--- config.mk ---
export PLATFORM = ihp-sg13g2
export DESIGN_NAME = fetch_stage
export DESIGN_NICKNAME = d
export VERILOG_FILES = /design/src/rtl/fetch_pkg.sv /design/src/rtl/fetch_fifo.sv /design/src/rtl/fetch_stage.sv
export SDC_FILE = /design/constraint.sdc
export NUM_CORES = 1
export LEC_CHECK = 0
export ABC_CLOCK_PERIOD_IN_PS = 1600
export BUFFER_PORTS_ARGS = -buffer_cell sg13g2_buf_4
export CORE_ASPECT_RATIO = 1.4
export CORE_UTILIZATION = 30
export DETAILED_ROUTE_END_ITERATION = 12
export MAX_ROUTING_LAYER = Metal4
export PLACE_DENSITY = 0.46
export SYNTH_ARGS = -nofsm -noshare
export SYNTH_HDL_FRONTEND = slang
export SYNTH_HIERARCHICAL = 1
export SYNTH_SLANG_ARGS = --single-unit
--- constraint.sdc ---
create_clock -name clk -period 1.6 [get_ports clk]
set_input_delay 0.16 -clock clk [delete_from_list [all_inputs] [get_ports clk]]
set_output_delay 0.16 -clock clk [all_outputs]
set_load 0.01 [all_outputs]
--- src/rtl/fetch_pkg.sv ---
// Shared types and constants for the instruction-fetch stage.
package fetch_pkg;

  // addi x0, x0, 0 -- presented to ID whenever no fetched word is available.
  localparam logic [31:0] NOP_INSTR = 32'h0000_0013;

  typedef enum logic {
    FETCH,
    FLUSH
  } fetch_state_e;

  // One buffered instruction together with the address it was fetched from.
  typedef struct packed {
    logic [31:0] pc;
    logic [31:0] instr;
  } fetch_entry_t;

endpackage

--- src/rtl/fetch_fifo.sv ---
// Small synchronous FIFO with clear. The head is read straight out of the
// storage registers, so it never depends combinationally on the push data.
module fetch_fifo #(
  parameter int  DEPTH = 4,
  parameter type T     = logic [31:0]
) (
  input  logic                   clk,
  input  logic                   rst,
  input  logic                   push,
  input  T                       pushData,
  input  logic                   pop,
  input  logic                   clear,
  output logic [$clog2(DEPTH):0] count,
  output T                       head
);

  localparam int AW = $clog2(DEPTH);
  localparam int CW = AW + 1;

  T              mem [DEPTH];
  logic [AW-1:0] wrPtr;
  logic [AW-1:0] rdPtr;

  // Storage write; entries beyond count are never observed.
  // NOTE: the storage array has no reset -- validity is tracked by count alone,
  // and leaving it unreset lets it map onto plain registers or RAM.
  always_ff @(posedge clk) begin
    if (push) mem[wrPtr] <= pushData;
  end

  // Pointer and occupancy bookkeeping; clear empties the queue in one cycle.
  // NOTE: sequential state uses <= only, so every register here samples the
  // pre-edge values of its neighbours regardless of statement order.
  always_ff @(posedge clk) begin
    if (rst || clear) begin
      wrPtr <= '0;
      rdPtr <= '0;
      count <= '0;
    end else begin
      if (push) wrPtr <= wrPtr + AW'(1);
      if (pop)  rdPtr <= rdPtr + AW'(1);
      count <= count + CW'(push) - CW'(pop);
    end
  end

  assign head = mem[rdPtr];

endmodule

--- src/rtl/fetch_stage.sv ---
// Instruction-fetch stage: owns the PC, issues credit-limited in-order
// requests to instruction memory, buffers returned words and drops
// responses that belong to the path abandoned by a redirect.
module fetch_stage
  import fetch_pkg::*;
#(
  parameter logic [31:0] RESET_PC = 32'h0000_0000,
  parameter int          DEPTH    = 4
) (
  input  logic        clk,
  input  logic        rst,
  output logic        imem_req,
  output logic [31:0] imem_addr,
  input  logic        imem_gnt,
  input  logic        imem_rvalid,
  input  logic [31:0] imem_rdata,
  input  logic        redirect_valid,
  input  logic [31:0] redirect_pc,
  input  logic        id_stall,
  output logic        if_valid,
  output logic [31:0] if_pc,
  output logic [31:0] if_instr
);

  localparam int          CW       = $clog2(DEPTH) + 1;
  localparam logic [31:0] START_PC = RESET_PC & ~32'h3;

  fetch_state_e  stateQ;
  logic [31:0]   pcQ;
  logic [CW-1:0] inflightQ;
  logic [CW-1:0] discardQ;
  logic [CW-1:0] inflightNext;
  logic [CW-1:0] discardNext;
  logic [CW-1:0] instrCount;
  logic [CW-1:0] tagCount;
  logic [CW+1:0] creditUse;
  logic [31:0]   tagHead;
  logic          granted;
  logic          respPush;
  logic          popHead;
  fetch_entry_t  respEntry;
  fetch_entry_t  headEntry;

  // Every buffered word, live request and doomed request holds a credit;
  // only registered counts feed the issue decision.
  assign creditUse = (CW+2)'(instrCount) + (CW+2)'(inflightQ) + (CW+2)'(discardQ);
  assign imem_req  = !rst && (stateQ == FETCH) && (creditUse < (CW+2)'(DEPTH));
  assign imem_addr = pcQ;
  assign granted   = imem_req && imem_gnt;

  // Responses are kept only when nothing is pending discard and no redirect
  // is flushing the queues this cycle.
  assign respPush  = imem_rvalid && (discardQ == '0) && !redirect_valid;
  assign popHead   = if_valid && !id_stall && !redirect_valid;
  assign respEntry = '{pc: tagHead, instr: imem_rdata};

  // Address tags of live requests, consumed in order as responses are kept.
  fetch_fifo #(.DEPTH(DEPTH), .T(logic [31:0])) tagQueue (
    .clk      (clk),
    .rst      (rst),
    .push     (granted && !redirect_valid),
    .pushData (pcQ),
    .pop      (respPush),
    .clear    (redirect_valid),
    .count    (tagCount),
    .head     (tagHead)
  );

  // Returned instructions waiting for ID.
  fetch_fifo #(.DEPTH(DEPTH), .T(fetch_entry_t)) instrQueue (
    .clk      (clk),
    .rst      (rst),
    .push     (respPush),
    .pushData (respEntry),
    .pop      (popHead),
    .clear    (redirect_valid),
    .count    (instrCount),
    .head     (headEntry)
  );

  assign if_valid = (instrCount != '0);
  assign if_pc    = if_valid ? headEntry.pc    : 32'h0;
  assign if_instr = if_valid ? headEntry.instr : NOP_INSTR;

  // Next outstanding-request counts; a redirect turns all live requests,
  // including one granted this cycle, into discards.
  // NOTE: both outputs get a default first so no path leaves them unassigned
  // and no latch is inferred.
  always_comb begin
    inflightNext = inflightQ;
    discardNext  = discardQ;
    if (redirect_valid) begin
      inflightNext = '0;
      discardNext  = discardQ + inflightQ + CW'(granted) - CW'(imem_rvalid);
    end else begin
      if (granted) inflightNext = inflightNext + CW'(1);
      if (imem_rvalid) begin
        if (discardQ != '0) discardNext  = discardQ - CW'(1);
        else                inflightNext = inflightNext - CW'(1);
      end
    end
  end

  // PC, counters and FETCH/FLUSH control.
  always_ff @(posedge clk) begin
    if (rst) begin
      stateQ    <= FETCH;
      pcQ       <= START_PC;
      inflightQ <= '0;
      discardQ  <= '0;
    end else begin
      inflightQ <= inflightNext;
      discardQ  <= discardNext;
      if (redirect_valid)  pcQ <= redirect_pc & ~32'h3;
      else if (granted)    pcQ <= pcQ + 32'd4;
      if (redirect_valid)  stateQ <= (discardNext != '0) ? FLUSH : FETCH;
      else if (stateQ == FLUSH && discardNext == '0) stateQ <= FETCH;
    end
  end

  // A response with nothing outstanding breaks the memory protocol.
  assert property (@(posedge clk) disable iff (rst)
    imem_rvalid |-> (inflightQ != '0 || discardQ != '0));

  // The tag queue must track exactly the live requests.
  assert property (@(posedge clk) disable iff (rst) tagCount == inflightQ);

endmodule

==> results.py, run 1 <==
metrics = {
    "clocking": {
        "cts_buffers": 64,
        "clk_pin_slew_ps": 30,
        "htree_levels": 3,
        "cts_root_buffer": "buf_16",
        "clk_latency_ps": 290,
        "clock_sinks": 436,
        "clockBufferDepth": 3,
        "cts_tree": "built",
    },
    "sta": {
        "setup_ws_ps": 5.086,
        "tightest_slew_ps": 299.6,
        "finalSetupTns_ps": 0,
        "setup_viol": 0,
        "slew_viol_final": 0,
        "drv_fanout": 0,
        "hold_violations": 0,
        "timing.fmax_ghz": 0.6270,
        "period_needed_ps": 1595,
        "period_share_pct": 99.68,
        "slew-limit-headroom_pct": 88.05,
        "rsz0062_at_grt": "yes",
        "finClkSkew_ps": 6.650,
    },
    "finish": {
        "nNetsFinal": 2297,
        "instances_no_fill": 2227,
        "post-route-util_pct": 38.53,
        "n_fill_cell": 7450,
        "areaGrowthSynthToFinish_pct": 27.22,
        "diodes": 0,
        "drive_above_1_share_pct": 17.11,
    },
    "job": {
        "drv_cap": 0,
    },
    "floorplan": {
        "die-area_um2": 151900,
        "core_um2": 124300,
        "dieWidth_um": 334.4,
        "num_io_pins": 168,
        "start_util_pct": 30.29,
        "rows": 110,
        "die_y_um": 454.2,
        "tapCellCount": 0,
    },
    "setup_path": {
        "endpoint_kind": "register",
        "r2r_slack_ps": 5,
        "path_class": "register to register",
        "arrival_ps": 1760,
        "cp_max_fo": 4,
        "setup.worst_path.start_class": "register",
        "crit_required_ps": 1760,
    },
    "place": {
        "dp_hpwl_mm": 53.67,
        "routabilityCongestion": 0.6217,
        "dp_cells": 2099,
        "post-place-ws_ps": -68.10,
        "io_buffer_count": 163,
    },
    "power": {
        "ir_drop_mv": 17.61,
        "power.density_nw_per_um2": 630.7,
        "leakagePower_uw": 5.120,
        "power_uw": 30220,
    },
    "synthesis": {
        "syn_area_per_cell_um2": 27.21,
        "syn_inst": 1384,
        "ys_warn_count": 5,
        "syn_area_um2": 37660,
    },
    "route": {
        "post_drt_wl_per_cell_um": 32.17,
        "wl_mm": 71.64,
        "drtIter0Drc": 423,
        "avgViaCountPerCell": 5.542,
        "num_vias": 12340,
        "drcViolationCount": 0,
        "drt_pass1_iterations": 4,
        "drtAntennaViolNets": 0,
    },
    "grt": {
        "grt_pass1_wl_mm": 106.9,
        "grt_usage_pct": 8.417,
        "antenna_found_initial": 0,
        "grt_max_degree": 9,
        "grt_pass1_vias": 13990,
        "overflow": 0,
    },
    "status": {
        "status": "finished, final reports clean",
    },
    "worst_hold_path": {
        "hp-class": "input port to register",
    },
}
layer usage:
layer / vias up / routed length (um) / GRT usage (%)
Metal2: 5579 / 37810 / 14.55
Metal4: 0 / 483 / 0
Metal3: 64 / 33350 / 10.26
Metal5: - / 0 / -
Metal1: 6698 / - / -
stage by stage:
step / hold WS, ps / cell area (um^2)
5_1_grt: 0.1424 / 47910
6_report: 63.38 / 47910
4_1_cts: 0.5178 / 47060
3_3_place_gp: 308.2 / 43500
3_5_place_dp: 309.2 / 43510
2_1_floorplan: 270.8 / 40890
worst max-delay path: stages (launching register included):
cell and delay (ps):
dfrbpq_2 180, nor3_2 90, nand3_1 110, buf_4 110, nor4_2 210, buf_2 160, nor3_2 40, a221oi_1 130
o21ai_1 80, a221oi_1 220, a21oi_1 120
repair_timing:
action,4_1_cts,5_1_grt
hold buffers,29,2
resized for setup,15,72
setup buffers,6,26
pin swaps,7,15
endpoints found under the hold margin,57,2
endpoints found under the setup margin,178,206
cloned,0,0
final timing paths:
check	from	end	depth (start not counted)
setup / recovery	instrQueue/count[2]	stateQ	10
hold / removal	redirect_pc[23]	imem_addr[23]	3
setup reg to reg	instrQueue/count[2]	stateQ	10
hold reg to reg	instrQueue/mem[1][36]	instrQueue/mem[1][36]	1
state kept, by name, summed over array words and instances, names as in the netlist, 2 cells and up, named ones only:
signal / cells
instrQueue/rdPtr: 2
instrQueue/count: 3
instrQueue/mem: 256
tagQueue/wrPtr: 2
imem_addr: 30
discardQ: 3
tagQueue/rdPtr: 2
inflightQ: 3
instrQueue/wrPtr: 2
tagQueue/mem: 128
where the power goes:
part	total, uW	internal [uW]	switching, uW
logic	3770	2380	1390
registers	17300	16800	487
clock network	9170	5910	3260
final cells by class:
cell class	instances	area [um^2]	area share [%]
sequential	436	21370	44.61
multi-input combinational	835	14240	29.72
timing repair buffer	430	6011	12.55
tie	446	3237	6.756
clock buffer	65	2948	6.154
inverter	14	94.35	0.1969
clock inverter	1	10.89	0.02272
cells in the final DEF, fill, tap and decap left out, drive strengths merged:
master and count:
a21o 1, a21oi 19, a221oi 3, a22oi 2, and2 11, and3 4
and4 3, buf 464, dfrbpq 436, dlygate4sd3 31, inv 15, mux2 387
mux4 96, nand2 20, nand2b 16, nand3 14, nand3b 3, nand4 9
nor2 70, nor2b 71, nor3 20, nor4 4, o21ai 27, or2 5
or3 1, or4 1, tiehi 436, tielo 10, xnor2 30, xor2 18
No activity file was read; power rests on OpenSTA's default activity.
==> run 2: changes to the inputs <==
--- a/config.mk
+++ b/config.mk
@@ -7,7 +7,7 @@
 export LEC_CHECK = 0
 export ABC_CLOCK_PERIOD_IN_PS = 1600
 export BUFFER_PORTS_ARGS = -buffer_cell sg13g2_buf_4
-export CORE_ASPECT_RATIO = 1.4
+export CORE_ASPECT_RATIO = 0.7
 export CORE_UTILIZATION = 30
 export DETAILED_ROUTE_END_ITERATION = 12
 export MAX_ROUTING_LAYER = Metal4
==> run 2 against run 1 <==
Effect of this change: the run now ends with negative setup slack unresolved; utilization decreased by 0.25 points; first-iteration DRC count is 38% lower; die area about the same; maximum frequency decreased by 4.4%; via count fell by 2.5%; sequential power about the same; combinational power about the same; critical endpoint is now tagQueue/mem[0][19]; largest power group unchanged.
==> results.py, run 2 (synthesized netlist as in run 1, its figures left out) <==
metrics = {
    "finish": {
        "areaGrowthSynthToFinish_pct": 26.75,
        "n_fill_cell": 7408,
        "final_cell_mix": "tiehi, dfrbpq_1, mux2_1, buf_4, buf_1",
        "final_common_cell": "tiehi",
        "nNetsFinal": 2270,
        "drive_above_1_share_pct": 17.82,
        "largest_reg_flops": 256,
        "instances_no_fill": 2200,
        "regMostFlops": "instrQueue/mem",
        "diodes": 0,
    },
    "clocking": {
        "cts_tree": "built",
        "clk_latency_ps": 290,
        "cts_root_buffer": "buf_16",
        "htree_levels": 3,
        "clock_sinks": 436,
        "clockBufferDepth": 3,
        "clk_pin_slew_ps": 30,
        "cts_buffers": 64,
    },
    "route": {
        "num_vias": 12030,
        "drtAntennaViolNets": 0,
        "drcViolationCount": 0,
        "avgViaCountPerCell": 5.470,
        "wl_mm": 69.97,
        "drt_pass1_iterations": 4,
        "post_drt_wl_per_cell_um": 31.81,
        "drtIter0Drc": 262,
    },
    "grt": {
        "grt_pass1_wl_mm": 106.5,
        "overflow": 0,
        "grt_pass1_vias": 14030,
        "antenna_found_initial": 0,
        "grt_max_degree": 9,
        "grt_usage_pct": 8.267,
    },
    "sta": {
        "rsz0062_at_grt": "yes",
        "tightest_slew_ps": 436.0,
        "period_needed_ps": 1668,
        "period_share_pct": 104.2,
        "holdWs_ps": 70.55,
        "slew-limit-headroom_pct": 82.61,
        "drv_fanout": 0,
        "slew_viol_final": 0,
        "setup_ws_ps": -67.91,
        "setup_viol": 28,
        "timing.fmax_ghz": 0.5996,
        "finClkSkew_ps": 5.829,
        "hold_violations": 0,
    },
    "status": {
        "status": "complete, but fails checks",
        "violations": "negative setup slack",
    },
    "power": {
        "leakagePower_uw": 5.164,
        "ir_drop_mv": 9.090,
        "power.density_nw_per_um2": 632.2,
        "power_uw": 30180,
    },
    "setup_path": {
        "setup.worst_path.start_class": "register",
        "endpoint_kind": "register",
        "path_delay_family": "simple AND/OR/NAND/NOR gates",
        "crit_path_max_incr_delay_ps": 180,
        "arrival_ps": 1840,
        "crit_required_ps": 1770,
        "crit_buf_inv": 6,
        "cp_max_fo": 8,
        "path_class": "register to register",
        "worstPathCellList": "nor3_2 -> nand3_1 -> buf_2 -> buf_2 -> nor3_2 -> nand2_2 -> nor2_2 -> buf_8 -> inv_8 -> nor3_2 -> buf_2 -> buf_8 -> mux2_2",
        "critPathSlowestCell": "dfrbpq_1",
    },
    "floorplan": {
        "start_util_pct": 30.20,
        "tapCellCount": 0,
        "num_io_pins": 168,
        "core_um2": 124700,
        "die-area_um2": 151900,
        "rows": 78,
        "die_y_um": 331.4,
        "dieWidth_um": 458.5,
    },
    "place": {
        "dp_cells": 2090,
        "io_buffer_count": 163,
        "dp_hpwl_mm": 53.71,
        "routabilityCongestion": 0.5876,
    },
    "job": {
        "drv_cap": 0,
    },
    "worst_hold_path": {
        "hp-class": "input port to register",
    },
}
-- run 2: power breakdown --
| group | switching (uW) | total [uW] | internal [uW] |
|---|---|---|---|
| clock | 3240 | 9150 | 5910 |
| combinational | 1370 | 3740 | 2360 |
| sequential | 503 | 17300 | 16800 |
| total | 5110 | 30200 | 25100 |
-- run 2: repair_timing --
action                     4_1_cts  5_1_grt
setup buffers                   21       10
hold buffers                    13        3
gates resized for setup         51       59
hold endpoints to repair        16        4
pin swaps                       16       22
setup endpoints to repair      247      303
-- run 2: worst paths after layout --
| check | cells past startpoint | from | end | slack, ps |
|---|---|---|---|---|
| min reg2reg | 1 | instrQueue/mem[0][33] | instrQueue/mem[0][33] | 310 |
| max reg2reg | 13 | stateQ | tagQueue/mem[0][19] | -70 |
| max | 13 | stateQ | tagQueue/mem[0][19] | -70 |
| min | 3 | redirect_pc[4] | imem_addr[4] | 70 |
-- run 2: layout make-up --
class                      instances  area, um^2  share of cell area [%]
clock buffer                      65        2948                   6.177
timing repair buffer             403        5842                   12.24
tie                              446        3237                   6.781
sequential                       436       21360                   44.76
clock inverter                     1       10.89                 0.02281
inverter                          14       94.35                  0.1977
multi-input combinational        835       14230                   29.82
-- run 2: worst reg2reg max path, delay by kind of cell (launching register included) --
| family | cells | stage delay, ps |
|---|---|---|
| and+or+nand+nor | 6 | 620 |
| muxes | 1 | 170 |
| buffers and inverters | 6 | 560 |
| DFF | 1 | 180 |
-- run 2: metal layers --
layer | wire [um] | global-route usage, % | share of wire, % | up-vias
Metal2 | 35220 | 12.93 | 50 | 5369
Metal5 | 0 | - | 0 | -
Metal1 | - | - | - | 6640
Metal3 | 34650 | 11.20 | 50 | 25
Metal4 | 102 | 0 | 0.15 | 0
-- run 2: stage by stage --
step | util (%) | setup TNS, ps | setup WS, ps | instance area [um^2]
after floorplan | - | -3783 | -90.87 | 40890
after detailed placement | 34.83 | -5559 | -140.3 | 43420
after CTS | 37.78 | -2618 | -94.00 | 47110
after global routing | 38.28 | -12270 | -182.8 | 47730
after global placement | 34.83 | -2010 | -139.5 | 43420
final | 38.28 | -805.1 | -67.91 | 47730
